===== src/rtl/fifo_pkg.sv =====
// rtl/fifo_pkg.sv - shared constants, FSM encoding and clog2 helper for the read-side packer
package fifo_pkg;

  localparam int DEFAULT_WIDTH = 8;

  typedef enum logic {
    IDLE  = 1'b0,
    FLUSH = 1'b1
  } flush_state_e;

  // Smallest r with (1 << r) >= value; used for lane-counter sizing.
  function automatic int clog2(input int value);
    int r;
    r = 0;
    for (int i = 0; i < 31; i++) begin
      if ((1 << i) < value) begin
        r = i + 1;
      end
    end
    return r;
  endfunction

endpackage


===== src/rtl/pack_out_slot.sv =====
// rtl/pack_out_slot.sv - registered valid/ready output slice for packed beats
module pack_out_slot
  import fifo_pkg::*;
#(
  parameter int WIDTH = DEFAULT_WIDTH,
  parameter int RATIO = 4
) (
  input  logic                   clk,
  input  logic                   rst,
  input  logic                   load,
  input  logic [WIDTH*RATIO-1:0] load_data,
  input  logic [RATIO-1:0]       load_keep,
  input  logic                   load_last,
  output logic                   slot_free,
  input  logic                   out_ready,
  output logic                   out_valid,
  output logic [WIDTH*RATIO-1:0] out_data,
  output logic [RATIO-1:0]       out_keep,
  output logic                   out_last
);

  logic                   valid_q;
  logic [WIDTH*RATIO-1:0] data_q;
  logic [RATIO-1:0]       keep_q;
  logic                   last_q;

  // The slot may take a new beat when empty or when its current beat leaves this cycle.
  assign slot_free = ~valid_q | out_ready;

  // Load a new beat when asked (caller guarantees slot_free); otherwise drop valid on acceptance.
  always_ff @(posedge clk or posedge rst) begin
    if (rst) begin
      valid_q <= 1'b0;
      data_q  <= '0;
      keep_q  <= '0;
      last_q  <= 1'b0;
    end else if (load) begin
      valid_q <= 1'b1;
      data_q  <= load_data;
      keep_q  <= load_keep;
      last_q  <= load_last;
    end else if (valid_q && out_ready) begin
      valid_q <= 1'b0;
    end
  end

  assign out_valid = valid_q;
  assign out_data  = data_q;
  assign out_keep  = keep_q;
  assign out_last  = last_q;

endmodule


===== src/rtl/fifo_rd_packer.sv =====
// rtl/fifo_rd_packer.sv - pops FIFO words and packs RATIO of them into one wide beat, with flush
module fifo_rd_packer
  import fifo_pkg::*;
#(
  parameter int WIDTH = DEFAULT_WIDTH,
  parameter int RATIO = 4
) (
  input  logic                   rd_clk,
  input  logic                   rst,
  input  logic                   fifo_empty,
  input  logic [WIDTH-1:0]       fifo_rd_data,
  output logic                   fifo_rd_en,
  input  logic                   flush,
  output logic                   out_valid,
  input  logic                   out_ready,
  output logic [WIDTH*RATIO-1:0] out_data,
  output logic [RATIO-1:0]       out_keep,
  output logic                   out_last,
  output logic                   flush_busy
);

  localparam int             CW        = clog2(RATIO);
  localparam logic [CW-1:0]  LAST_LANE = CW'(RATIO - 1);

  // Only RATIO-1 lanes are stored; the final lane comes straight from the FIFO head.
  logic [RATIO-2:0][WIDTH-1:0] acc_q;
  logic [CW-1:0]               cnt_q;
  flush_state_e                state_q;

  logic                        flush_pend;
  logic                        slot_free;
  logic                        pop;
  logic                        full_load;
  logic                        flush_load;
  logic                        slot_load;
  logic [RATIO-1:0][WIDTH-1:0] load_lanes;
  logic [RATIO-1:0]            load_keep;

  assign flush_pend = (state_q == FLUSH);
  assign flush_busy = flush_pend;

  // The last lane can only be popped if the slot can take the completed beat in the same edge.
  assign pop        = ~rst & ~fifo_empty & ~flush_pend & ((cnt_q != LAST_LANE) | slot_free);
  assign fifo_rd_en = pop;

  assign full_load  = pop & (cnt_q == LAST_LANE);
  assign flush_load = flush_pend & (cnt_q != '0) & slot_free;
  assign slot_load  = full_load | flush_load;

  // Assemble the beat to load: full beat uses every lane, flush uses lanes below cnt and zeroes the rest.
  always_comb begin
    load_lanes = '0;
    load_keep  = '0;
    if (full_load) begin
      for (int i = 0; i < RATIO - 1; i++) begin
        load_lanes[i] = acc_q[i];
      end
      load_lanes[RATIO-1] = fifo_rd_data;
      load_keep           = '1;
    end else begin
      for (int i = 0; i < RATIO - 1; i++) begin
        if (i < int'(cnt_q)) begin
          load_lanes[i] = acc_q[i];
          load_keep[i]  = 1'b1;
        end
      end
    end
  end

  // Accumulate popped words into lanes; cnt returns to zero only when a beat is loaded.
  always_ff @(posedge rd_clk or posedge rst) begin
    if (rst) begin
      acc_q <= '0;
      cnt_q <= '0;
    end else if (pop) begin
      if (cnt_q == LAST_LANE) begin
        cnt_q <= '0;
      end else begin
        for (int i = 0; i < RATIO - 1; i++) begin
          if (cnt_q == CW'(i)) begin
            acc_q[i] <= fifo_rd_data;
          end
        end
        cnt_q <= cnt_q + CW'(1);
      end
    end else if (flush_load) begin
      cnt_q <= '0;
    end
  end

  // Flush FSM: freeze intake, emit the partial beat once the slot is free, repeated flushes absorbed.
  always_ff @(posedge rd_clk or posedge rst) begin
    if (rst) begin
      state_q <= IDLE;
    end else begin
      case (state_q)
        IDLE: begin
          if (flush) begin
            state_q <= FLUSH;
          end
        end
        FLUSH: begin
          if ((cnt_q == '0) || slot_free) begin
            state_q <= IDLE;
          end
        end
        default: state_q <= IDLE;
      endcase
    end
  end

  pack_out_slot #(
    .WIDTH (WIDTH),
    .RATIO (RATIO)
  ) u_slot (
    .clk       (rd_clk),
    .rst       (rst),
    .load      (slot_load),
    .load_data (load_lanes),
    .load_keep (load_keep),
    .load_last (flush_load),
    .slot_free (slot_free),
    .out_ready (out_ready),
    .out_valid (out_valid),
    .out_data  (out_data),
    .out_keep  (out_keep),
    .out_last  (out_last)
  );

endmodule


===== config.mk =====
export PLATFORM = asap7
export DESIGN_NAME = fifo_rd_packer
export DESIGN_NICKNAME = d
export VERILOG_FILES = /design/src/rtl/fifo_pkg.sv /design/src/rtl/pack_out_slot.sv /design/src/rtl/fifo_rd_packer.sv
export SDC_FILE = /design/constraint.sdc
export NUM_CORES = 1
export LEC_CHECK = 0
export BUFFER_PORTS_ARGS = -buffer_cell BUFx2_ASAP7_75t_R
export CORE_MARGIN = 1
export CORE_UTILIZATION = 50
export CORNER = TC
export DETAILED_ROUTE_END_ITERATION = 6
export PLACE_DENSITY_LB_ADDON = 0.3
export SLEW_MARGIN = 20
export SYNTH_ARGS = -nofsm -noshare
export SYNTH_HDL_FRONTEND = slang
export SYNTH_HIERARCHICAL = 1
export SYNTH_MINIMUM_KEEP_SIZE = 0
export SYNTH_SLANG_ARGS = --single-unit
export TNS_END_PERCENT = 5

===== constraint.sdc =====
# times in ps, capacitances in fF
create_clock -name rd_clk -period 478 [get_ports rd_clk]
set_input_delay 47.8 -clock rd_clk [delete_from_list [all_inputs] [get_ports rd_clk]]
set_output_delay 47.8 -clock rd_clk [all_outputs]
set_load 2 [all_outputs]

Word level (Yosys, flattened, before mapping). Index checks and enable logic that the tools add are counted.

Register bits after elaboration: 65. Input bits: 13. Word-level logic and storage cells: 58.

Add/subtract/negate cells: 1. Order comparisons: 3. Equality and inequality tests: 4. Muxes and demuxes: 18. Bitwise operators: 14. Reductions and logical operators: 9.

Operator list (count): two-way mux 8 bit (4); two-way mux 24 bit (1); AND reduction 3 bit (3); two-way mux 1 bit (8); bitwise AND 1 bit (6); two-way mux 2 bit (3); nonzero test 2 bit (3); inverter 1 bit (5); equality test 2 bit (second input constant) (2); < comparator 1 x 2 -> 1 bit (first input constant) (2); two-way mux 3 bit (1); bitwise OR 1 bit (3); adder 2 x 1 -> 2 bit (second input constant) (1); equality test 2 x 1 -> 1 bit (second input constant) (1); zero test 2 bit (1); < comparator 2 bit (first input constant) (1); inequality test 2 bit (second input constant) (1); case mux 1 bit (2 select lines) (1); logical AND 1 bit (1); logical OR 1 bit (1).

Depth between registers and ports, before layout. Gate-level depths: netlist (run 1).

Depth after elaboration: 7. Gate-level depth with buffers: 10. Mapped depth without buffers: 7.

Hierarchy. The synthesis (run 1) kept the hierarchy.

By module, submodules not included: pack_out_slot (instances 1, cells each 164, area each 24.684 µm², seq. area each 14.405 µm²); fifo_rd_packer (instances 1, cells each 160, area each 22.512 µm², seq. area each 10.235 µm²).

Least setup slack after synthesis (run 1). Ideal clock, no wire load.

Kind: reg-to-reg. Start point: register cnt_q[1]. End point: register u_slot.data_q[29] (netlist: u_slot/out_data[29]). Data arrival time: 273.5 ps. Path slack: 185.8 ps. Stages on the path, launching flop included: 11. Clock period less this slack: 292.2 ps. Path through: DFFASRHQNx1 -> BUFx6f -> NOR2x1 -> AND4x1 -> BUFx6f -> OR2x2 -> INVx2 -> BUFx12f -> BUFx12f -> NAND2x1 -> OA21x2.

Word-level cells in the longest chain between the ends: 5. Elaborated cells between the ends (all ways): 10. Those cells by class: 2 x eq/ne; 1 x mux; 6 x bitwise; 1 x reduce/logical.

Ends and longest elaborated chain: from (decl) (line fifo_rd_packer.sv:27) `logic [CW-1:0] cnt_q;`; from (signal assigned) (line fifo_rd_packer.sv:84) `cnt_q <= cnt_q + CW'(1);`; inequality test 2 bit (line fifo_rd_packer.sv:43) `assign pop = ~rst & ~fifo_empty & ~flush_pend & ((cnt_q != LAST_LANE) | slot_free);`; bitwise OR 1 bit (line fifo_rd_packer.sv:43); bitwise AND 1 bit (line fifo_rd_packer.sv:43); bitwise AND 1 bit * (line fifo_rd_packer.sv:46) `assign full_load = pop & (cnt_q == LAST_LANE);`; net full_load (line fifo_rd_packer.sv:33) `logic full_load;`; bitwise OR 1 bit * (line fifo_rd_packer.sv:48) `assign slot_load = full_load | flush_load;`; net slot_load (line fifo_rd_packer.sv:35) `logic slot_load;`; to (signal assigned) (line pack_out_slot.sv:39) `data_q <= load_data;`; to (decl) (line pack_out_slot.sv:23) `logic [WIDTH*RATIO-1:0] data_q;`.

Mark *: on every way through the listed nets, which the timed path passes. The rest lies on a longest branch. A chain may end at the register's enable or synchronous reset.

Worst setup path in the final report (run 1).
Start point: register cnt_q[0]. End point: register u_slot.data_q[9] (netlist: u_slot/out_data[9]).

Word-level cells in the longest chain between the ends: 5. Elaborated cells between the ends (all ways): 12. Those cells by class: 1 x order compare; 2 x eq/ne; 2 x mux; 6 x bitwise; 1 x reduce/logical.

Ends and longest elaborated chain (line): inequality test 2 bit (fifo_rd_packer.sv:43); bitwise OR 1 bit (fifo_rd_packer.sv:43); bitwise AND 1 bit (fifo_rd_packer.sv:43); bitwise AND 1 bit (fifo_rd_packer.sv:46); bitwise OR 1 bit * (fifo_rd_packer.sv:48); net slot_load (fifo_rd_packer.sv:35).

Marked as above.

==> PnR_summary.wiki, run 1 <==
{| class="wikitable"
! Metric !! Value
|-
| Worst min path class || input pin to flop
|-
| Share of power burned in the clock network || 0.114
|-
| Syn avg cell area || 0.146 um2
|-
| Quantity of I/O buffers inserted on ports || 52
|-
| Crit Path Class || flop to flop
|-
| Via count || 2,987
|-
| Largest fanout of any net on the critical path || 75
|-
| Syn Std Cell Area || 47.2 um2
|-
| Upper clock frequency limit || 2700 MHz
|-
| Most frequent cells in the layout || DFFASRHQNx1 (65), TIEHIx1 (65), BUFx2 (63)
|-
| Sequential cell area || 24.6 um2
|-
| Number of buffers inserted to repair setup after CTS || 0
|-
| Power Total || 0.000860 W
|-
| Flop pwr share || 0.408
|-
| Fraction of layout instances using a drive strength above 1 || 0.350
|-
| Global-route wire length before repair || 1.32 mm
|-
| Worst IR Drop VDD || 4.23 mV
|-
| CTS Buf Count || 9
|-
| Worst Max-Slew Pin Slew || 224 ps
|-
| Endpoints failing hold || 0
|-
| Maximum number of pins on one net before global-route repair || 76
|-
| Final period demand of the worst path || 371 ps
|-
| Number of global-route vias before repair || 2,849
|-
| Net switching power || 0.000326 W
|-
| Switching power as a share of total power || 0.379
|-
| Layout fillers || 520
|-
| NumNets Final || 449
|-
| RSZ-0062 raised after global routing || no
|-
| Crit end category || flop
|-
| Cell type contributing the most total cell area after synthesis || DFFASRHQNx1
|-
| Data required time at the worst endpoint || 522 ps
|-
| Final HPWL DP || 581 um
|-
| Remaining number of nets flagged by the antenna check after routing || 0
|-
| Sum of M4 wire segment lengths after detailed routing || 65 um
|-
| Cells taking the most area after synthesis || DFFASRHQNx1 (52%), OA21x2 (12%), NAND2x1 (7.4%)
|-
| Top cell family by delay on the critical path || simple AND/OR/NAND/NOR gates
|-
| Wire length per cell after detailed routing || 1.50 um
|-
| Overall die width || 11.7 um
|-
| Final antenna diode count || 0
|-
| Count of buffer and inverter cells on the critical path || 2
|-
| Max Slew Vio Count || 0
|-
| Result of the run || complete, no violations
|-
| Std-Cell Rows || 35
|-
| Die Footprint || 137 um2
|-
| Number of I/O pins || 53
|-
| Max Clock Skew || 5.33 ps
|-
| Portion of the clock cycle consumed by the worst path in the final layout || 0.776
|-
| Count of instances resized after the clock tree is built || 0
|-
| P_leak || 34.3 nW
|-
| Total power per unit cell area || 15,600 nW/um2
|-
| Critical Path, Cell by Cell || NOR2x1, AND4x1, OR2x2, INVx2, BUFx6f, NAND2x1, OA21x2
|-
| Sum of routed wire length over all layers || 765 um
|-
| Root buffer cell || BUFx2
|-
| Iteration-0 DRC Markers || 69
|-
| Initial Util || 0.517
|-
| Final Core Density || 0.605
|-
| H-tree depth reported by CTS || 3
|-
| Count of warnings emitted by yosys || 33
|-
| Clk buf depth || 2
|-
| Share of Yosys cell area claimed by the top area cell type || 0.522
|-
| Area of the multi-input gates || 17.3 um2
|-
| Final setup vio count || 0
|-
| DRC || 0
|-
| Clock latency reported for the late side of the worst-skew pair || 62 ps
|-
| Number of flip-flops and latches in the synthesized netlist || 65
|-
| Final setup TNS || 0 ps
|-
| MaxCap Viol Count || 0
|-
| Worst-path clk slew || 32 ps
|-
| Total global routing track utilization || 0.0741
|-
| Share of power burned in combinational logic || 0.478
|-
| M3 WL post-DR || 358 um
|-
| Cell-internal power || 0.000535 W
|-
| Crit start category || flop
|-
| DRT M2 WL || 305 um
|-
| Die height || 11.7 um
|-
| Delay of the slowest cell on the worst path || 104 ps
|-
| Layout Area Growth over Synthesis || 17.1%
|-
| Worst rel slew slack || 0.301
|-
| Length of the first detailed-routing pass in iterations || 2
|-
| Total core area || 91.3 um2
|-
| Instance count of the mapped netlist || 324
|-
| Worst Path Arrival || 414 ps
|-
| Sequential-to-total area share from yosys stat || 0.522
|-
| Overflow after GRT || 0
|-
| CTS Hold Bufs || 0
|-
| Share of flip-flops with an asynchronous set or reset || 1.00
|-
| Most common flop cell mapped by yosys || DFFASRHQNx1
|-
| Slowest CP cell || DFFASRHQNx1
|-
| Number of sinks driven by the clock tree || 65
|-
| Average vias per placed instance || 5.86
|-
| Number of distinct library cell variants in the gate-level netlist after synthesis || 25
|-
| TritonCTS clock tree || built
|-
| Final RePlAce weighted congestion || 0.556
|}
## tightest hold or removal path: stages
cell	delay, ps
BUFx2	17
INVx1	12
AOI21x1	11
## final cells by class
cell class,count,share of cell area
Sequential cell,65,0.446
Multi-Input combinational cell,176,0.313
Timing Repair Buffer,57,0.0773
Tie cell,65,0.0514
Inverter,62,0.0499
Tap cell,70,0.0369
Clock buffer,13,0.0227
Clock inverter,2,0.00264
## cell usage after synthesis (all sizes together), types with 2 or more instances
master,number
BUF,19
OR2,3
OR5,8
AND2,19
TIEHI,2
NAND2,40
NOR2,19
OR3,2
AOI21,16
INV,62
AND4,10
OA21,54
DFFASRHQN,65
## final timing paths
kind / start / to / slack, ps / depth (start not counted)
setup / recovery: cnt_q[0] / u_slot/out_data[9] / 107 / 7
hold / removal: fifo_rd_data[0] / acc_q[8] / 7 / 3
setup reg to reg: cnt_q[0] / u_slot/out_data[9] / 107 / 7
hold reg to reg: acc_q[7] / acc_q[7] / 59 / 1
max in group asynchronous: rst / u_slot/out_data[16] / 345 / 3
min in group asynchronous: rst / u_slot/out_keep[1] / 26 / 2
## per-layer routing
layer / GRT usage / share of wire
M2: 0.170 / 0.40
M3: 0.140 / 0.47
M4: 0.0215 / 0.085
M6: 0 / 0
M7: 0 / 0
M5: 0.0350 / 0.048
## registers in the layout, summed over array words and instances (netlist names)
name              flops
acc_q                24
u_slot/out_data      32
flush_busy            1
cnt_q                 2
u_slot/out_valid      1
u_slot/out_last       1
u_slot/out_keep       4
## through the flow
stage | setup WS, ps | instance area, um2 | hold slack [ps] | instances
6_report | 107 | 55.3 | 6.95 | 510
5_1_grt | 91.3 | 55.3 | 2.19 | 510
4_1_cts | 115 | 55.2 | 2.65 | 509
3_5_place_dp | 121 | 53.8 | 60.3 | 494
3_3_place_gp | 129 | 53.8 | 60.0 | 494
2_1_floorplan | 186 | 50.0 | 54.5 | 387
## cells by family after synthesis
family,count (synthesis),share of synthesized area
compound gates,74,0.168
flops,65,0.522
buf+inv,81,0.109
simple gates,102,0.199
other cells,2,0.00185
## power groups by stage
| stage | Clock, W | Sequential (W) | Combinational [W] |
|---|---|---|---|
| floorplan | 0 | 0.000347 | 0.000369 |
| global placement | 0 | 0.000357 | 0.000407 |
| detailed placement | 0 | 0.000358 | 0.000412 |
| CTS | 0.0000993 | 0.000352 | 0.000414 |
| global route | 0.000104 | 0.000357 | 0.000435 |
| finish | 0.0000982 | 0.000351 | 0.000411 |
Note: power is estimated with default switching activity, not from simulation.
==> run 2, diff against run 1 <==
clock period = 300 ps   (was 478 ps; I/O delays follow)
==> run 2 against run 1 <==
Effect of this change: combinational power rose by 67%; sequential power grew 58%; worst hold slack got worse by 0.92 ps; final cell count up 4.3%; sequential cell count did not move; clock power is 76% higher; power is 64% higher; register-to-register slack worse by 94 ps; global-route usage grew 0.32 points; clock-buffer cell count up 2; sequential share of layout area shrank 1.6 points; critical path type unchanged.
==> PnR_summary.wiki, run 2 (synthesis gave the netlist of run 1 again) <==
{| class="wikitable"
! Metric !! Value
|-
| Result of the run || complete, no violations
|-
| Average vias per placed instance || 5.88
|-
| Clock latency reported for the late side of the worst-skew pair || 62 ps
|-
| Max Clock Skew || 4.57 ps
|-
| Final setup vio count || 0
|-
| Crit Path Class || flop to flop
|-
| R2R depth || 7
|-
| Portion of the clock cycle consumed by the worst path in the final layout || 0.955
|-
| Delay of the slowest cell on the worst path || 89 ps
|-
| Crit path depth || 7
|-
| Iteration-0 DRC Markers || 77
|-
| Die Footprint || 137 um2
|-
| Power Total || 0.00141 W
|-
| Final Core Density || 0.627
|-
| Slowest CP cell || DFFASRHQNx1
|-
| Via count || 3,130
|-
| DRT M2 WL || 301 um
|-
| Maximum number of pins on one net before global-route repair || 42
|-
| Cell Area, Placed || 54.8 um2
|-
| Number of global-route vias before repair || 2,963
|-
| P_leak || 37.1 nW
|-
| Root buffer cell || BUFx2
|-
| Crit path capture || u_slot/out_data[15]
|-
| Overflow after GRT || 0
|-
| Total global routing track utilization || 0.0774
|-
| MaxCap Viol Count || 0
|-
| Final setup TNS || 0 ps
|-
| Layout fillers || 522
|-
| Total core area || 91.3 um2
|-
| Std-Cell Rows || 35
|-
| Global-route wire length before repair || 1.37 mm
|-
| Upper clock frequency limit || 3490 MHz
|-
| Final RePlAce weighted congestion || 0.536
|-
| Commonest non-fill, non-tap cell in the layout || BUFx2
|-
| Remaining number of nets flagged by the antenna check after routing || 0
|-
| NumNets Final || 470
|-
| Beginning of the critical path || flush_busy
|-
| Launching point of the worst reg2reg path || flush_busy
|-
| Initial Util || 0.517
|-
| Die height || 11.7 um
|-
| Final antenna diode count || 0
|-
| Count of buffer and inverter cells on the critical path || 3
|-
| Worst IR Drop VDD || 6.56 mV
|-
| Layout Area Growth over Synthesis || 21.3%
|-
| H-tree depth reported by CTS || 3
|-
| Worst rel slew slack || 0.714
|-
| Number of sinks driven by the clock tree || 65
|-
| Worst min path class || input pin to async pin
|-
| Worst-path clk slew || 32 ps
|-
| Endpoint of the lowest-slack register-to-register path || u_slot/out_data[15]
|-
| TritonCTS clock tree || built
|-
| Number of I/O pins || 53
|-
| Largest fanout of any net on the critical path || 41
|-
| Top cell family by delay on the critical path || flip-flops
|-
| Final standard cell area without fillers || 57.3 um2
|-
| Count of instances resized after the clock tree is built || 0
|-
| Max Slew Vio Count || 0
|-
| Total power per unit cell area || 24,700 nW/um2
|-
| Max reg flops || 32
|-
| CTS Buf Count || 9
|-
| Overall die width || 11.7 um
|-
| CTS Hold Bufs || 11
|-
| Final HPWL DP || 617 um
|-
| Data required time at the worst endpoint || 345 ps
|-
| Sum of routed wire length over all layers || 812 um
|-
| Wire length per cell after detailed routing || 1.53 um
|-
| Quantity of I/O buffers inserted on ports || 52
|-
| Most frequent cells in the layout || BUFx2 (75), DFFASRHQNx1 (65), TIEHIx1 (65)
|-
| Crit start category || flop
|-
| Final period demand of the worst path || 286 ps
|-
| M3 WL post-DR || 398 um
|-
| Crit end category || flop
|-
| Number of cells after detailed placement || 504
|-
| Final cell count without fillers || 532
|-
| Sum of M4 wire segment lengths after detailed routing || 74 um
|-
| Clk buf depth || 2
|-
| DRC || 0
|-
| Number of buffers inserted to repair setup after CTS || 0
|-
| Worst Path Arrival || 331 ps
|-
| Worst Max-Slew Pin Slew || 91.5 ps
|-
| Length of the first detailed-routing pass in iterations || 2
|-
| Register-to-Register Setup Slack || 14 ps
|-
| RSZ-0062 raised after global routing || no
|-
| Critical Path, Cell by Cell || INVx1, AND3x2, OR2x2, INVx2, BUFx10, NAND2x1, OA21x2
|-
| Endpoints failing hold || 0
|-
| Fraction of layout instances using a drive strength above 1 || 0.381
|}
[run 2: cell count changes in the layout (fill, tap and decap cells not counted), sizes merged]
cell  previous run  this run
BUF             70        93
INV             64        63
[run 2: worst min path at each step]
stage               slack, ps    endpoint  cells after the start       startpoint
detailed placement         58  flush_busy                      2            flush
finish                      6    acc_q[5]                      3              rst
floorplan                  37   acc_q[10]                      2  fifo_rd_data[2]
global placement           58  flush_busy                      2            flush
CTS                         2  flush_busy                      3            flush
global route                2    acc_q[5]                      3              rst
[run 2: final cells by class]
type	instances	area [um2]	area share
clock buffer	15	1.53	0.0267
clock inverter	1	0.0729	0.00127
inverter	62	2.76	0.0481
multi-input combinational	176	17.3	0.302
sequential	65	24.6	0.430
tap	70	2.04	0.0356
tie	65	2.84	0.0496
timing repair buffer	78	6.07	0.106
[run 2: power by group]
group | leakage [nW] | switching, W | internal [W]
registers | 11.8 | 0.0000941 | 0.000459
logic | 23.4 | 0.000344 | 0.000344
clock network | 1.85 | 0.0000882 | 0.0000848
[run 2: metal layers]
layer / vias up / part of all wire / GRT usage
M1: 1220 / - / -
M2: 1711 / 0.37 / 0.171
M5: 0 / 0.046 / 0.0313
M3: 160 / 0.49 / 0.151
M6: 0 / 0 / 0
M7: - / 0 / 0
M4: 39 / 0.091 / 0.0294
[run 2: worst min-delay path, cell delays in order]
cell and delay (ps):
BUFx2 15, BUFx2 23, INVx1 38
[run 2: per-stage QoR]
step | setup slack [ps] | hold WS, ps
finish | 13.6 | 6.03
global placement | 32.1 | 57.9
global route | 4.49 | 1.50
floorplan | 7.75 | 36.7
CTS | 20.1 | 2.09
detailed placement | 28.7 | 58.2
==> run 3, diff against run 2 <==
CTS_BUF_LIST = BUFx2_ASAP7_75t_R BUFx4_ASAP7_75t_R BUFx8_ASAP7_75t_R   (was not set)
==> run 3 against run 2 <==
Effect of this change: register-to-register slack worse by 2 ps; sequential cell count stayed put; highest routed layer unchanged; largest cell class unchanged; sequential power hardly changed; worst hold slack better by 0.11 ps.
==> PnR_summary.wiki, run 3 (synthesis gave the netlist of run 1 again) <==
{| class="wikitable"
! Metric !! Value
|-
| Crit Path Class || flop to flop
|-
| Critical Path, Cell by Cell || INVx1, AND3x2, OR2x2, INVx2, BUFx10, NAND2x1, OA21x2
|-
| Result of the run || complete, no violations
|-
| Layout Area Growth over Synthesis || 21.0%
|-
| Via count || 3,145
|-
| Crit start category || flop
|-
| Maximum number of pins on one net before global-route repair || 42
|-
| DRC || 0
|-
| Clk buf depth || 2
|-
| M2 track demand over resource || 0.169
|-
| Remaining number of nets flagged by the antenna check after routing || 0
|-
| Total power per unit cell area || 24,500 nW/um2
|-
| Die height || 11.7 um
|-
| Final setup TNS || 0 ps
|-
| Layout fillers || 523
|-
| Grt peak-use layer || M2
|-
| Count of buffer and inverter cells on the critical path || 3
|-
| Data required time at the worst endpoint || 345 ps
|-
| Share of power burned in combinational logic || 0.491
|-
| Endpoints failing hold || 0
|-
| Worst IR Drop VDD || 6.56 mV
|-
| Length of the first detailed-routing pass in iterations || 2
|-
| NumNets Final || 470
|-
| Top cell family by delay on the critical path || flip-flops
|-
| Worst min path class || input pin to async pin
|-
| Switching power as a share of total power || 0.375
|-
| Share of power burned in the clock network || 0.114
|-
| M3 track demand over resource in global routing || 0.151
|-
| Total core area || 91.3 um2
|-
| Final setup vio count || 0
|-
| Number of buffers inserted to repair setup after CTS || 0
|-
| Worst rel slew slack || 0.710
|-
| GR Util M4 || 0.0294
|-
| Final RePlAce weighted congestion || 0.536
|-
| TritonCTS clock tree || built
|-
| Quantity of I/O buffers inserted on ports || 52
|-
| Fraction of layout instances using a drive strength above 1 || 0.381
|-
| Die Footprint || 137 um2
|-
| Most frequent cells in the layout || BUFx2 (75), DFFASRHQNx1 (65), TIEHIx1 (65)
|-
| Flop pwr share || 0.395
|-
| Upper clock frequency limit || 3470 MHz
|-
| Cell-internal power || 0.000875 W
|-
| Number of global-route vias before repair || 2,963
|-
| Power Total || 0.00140 W
|-
| Final period demand of the worst path || 288 ps
|-
| RSZ-0062 raised after global routing || no
|-
| Number of I/O pins || 53
|-
| Std-Cell Rows || 35
|-
| Portion of the clock cycle consumed by the worst path in the final layout || 0.960
|-
| Max reg flops || 32
|-
| Wire length per cell after detailed routing || 1.52 um
|-
| Global-route wire length before repair || 1.37 mm
|-
| MaxCap Viol Count || 0
|-
| Initial Util || 0.517
|-
| Average vias per placed instance || 5.91
|-
| Worst Path Arrival || 333 ps
|-
| Clock latency reported for the late side of the worst-skew pair || 62 ps
|-
| Net switching power || 0.000526 W
|-
| Slowest CP cell || DFFASRHQNx1
|-
| Worst Max-Slew Pin Slew || 92.9 ps
|-
| Iteration-0 DRC Markers || 73
|-
| Largest fanout of any net on the critical path || 41
|-
| Root buffer cell || BUFx2
|-
| Final HPWL DP || 617 um
|-
| Overflow after GRT || 0
|-
| Overall die width || 11.7 um
|-
| Max Slew Vio Count || 0
|-
| H-tree depth reported by CTS || 3
|-
| Total global routing track utilization || 0.0772
|-
| Crit end category || flop
|-
| CTS Buf Count || 9
|-
| P_leak || 36.8 nW
|-
| Worst-path clk slew || 32 ps
|-
| Number of sinks driven by the clock tree || 65
|-
| Sum of routed wire length over all layers || 810 um
|-
| Max Clock Skew || 4.93 ps
|-
| Delay of the slowest cell on the worst path || 89 ps
|-
| Final antenna diode count || 0
|-
| Post-layout worst setup margin || 12.0 ps
|-
| Worst setup slack after placement || 28.7 ps
|-
| Commonest non-fill, non-tap cell in the layout || BUFx2
|}
## run 3: changes by cell type in the layout (fill, tap and decap cells not counted), sizes merged
cell / change
BUF: -1
INV: +1
## run 3: worst paths after layout
check,from,to,slack [ps],depth (start not counted)
worst max-delay path,flush_busy,u_slot/out_data[15],12,7
worst min-delay path,rst,acc_q[5],6,3
worst max register to register,flush_busy,u_slot/out_data[15],12,7
worst min register to register,acc_q[4],acc_q[4],58,1
max in group asynchronous,rst,acc_q[15],210,4
min in group rd_clk,fifo_rd_data[4],acc_q[12],7,4
## run 3: stage by stage
| stage | instances | hold WS (ps) | utilization | area (um2) |
|---|---|---|---|---|
| 2_1_floorplan | 387 | 36.7 | - | 50.0 |
| 3_3_place_gp | 504 | 57.9 | 0.600 | 54.8 |
| 3_5_place_dp | 504 | 58.2 | 0.600 | 54.8 |
| 4_1_cts | 531 | 2.09 | 0.625 | 57.1 |
| 5_1_grt | 532 | 1.50 | 0.625 | 57.1 |
| 6_report | 532 | 6.15 | 0.625 | 57.1 |
## run 3: timing repair
| action | in CTS | in global routing |
|---|---|---|
| hold buffers | 11 | 1 |
| hold endpoints to repair | 30 | 1 |
| gates resized for setup | 0 | 0 |
## run 3: tightest hold or removal path, delay by kind of cell
family	cells	cell delay (ps)
buf+inv	3	76
## run 3: layout make-up
| type | count | area, um2 | area share |
|---|---|---|---|
| Clock buffer | 14 | 1.33 | 0.0232 |
| Tie cell | 65 | 2.84 | 0.0498 |
| Multi-Input combinational cell | 176 | 17.3 | 0.303 |
| Sequential cell | 65 | 24.6 | 0.431 |
| Tap cell | 70 | 2.04 | 0.0357 |
| Timing Repair Buffer | 78 | 6.07 | 0.106 |
| Clock inverter | 2 | 0.131 | 0.00230 |
| Inverter | 62 | 2.76 | 0.0482 |
## run 3: power groups by stage
stage / logic (W) / clock network (W) / registers [W]
after global placement: 0.000680 / 0 / 0.000562
after detailed placement: 0.000688 / 0 / 0.000565
after global routing: 0.000727 / 0.000169 / 0.000563
final: 0.000689 / 0.000160 / 0.000553
after CTS: 0.000693 / 0.000161 / 0.000555
after floorplan: 0.000588 / 0 / 0.000554
## run 3: layer usage
layer / wire length, um / part of all wire
M7: 0 / 0
M6: 0 / 0
M5: 37 / 0.046
M4: 76 / 0.094
M3: 397 / 0.49
M2: 299 / 0.37
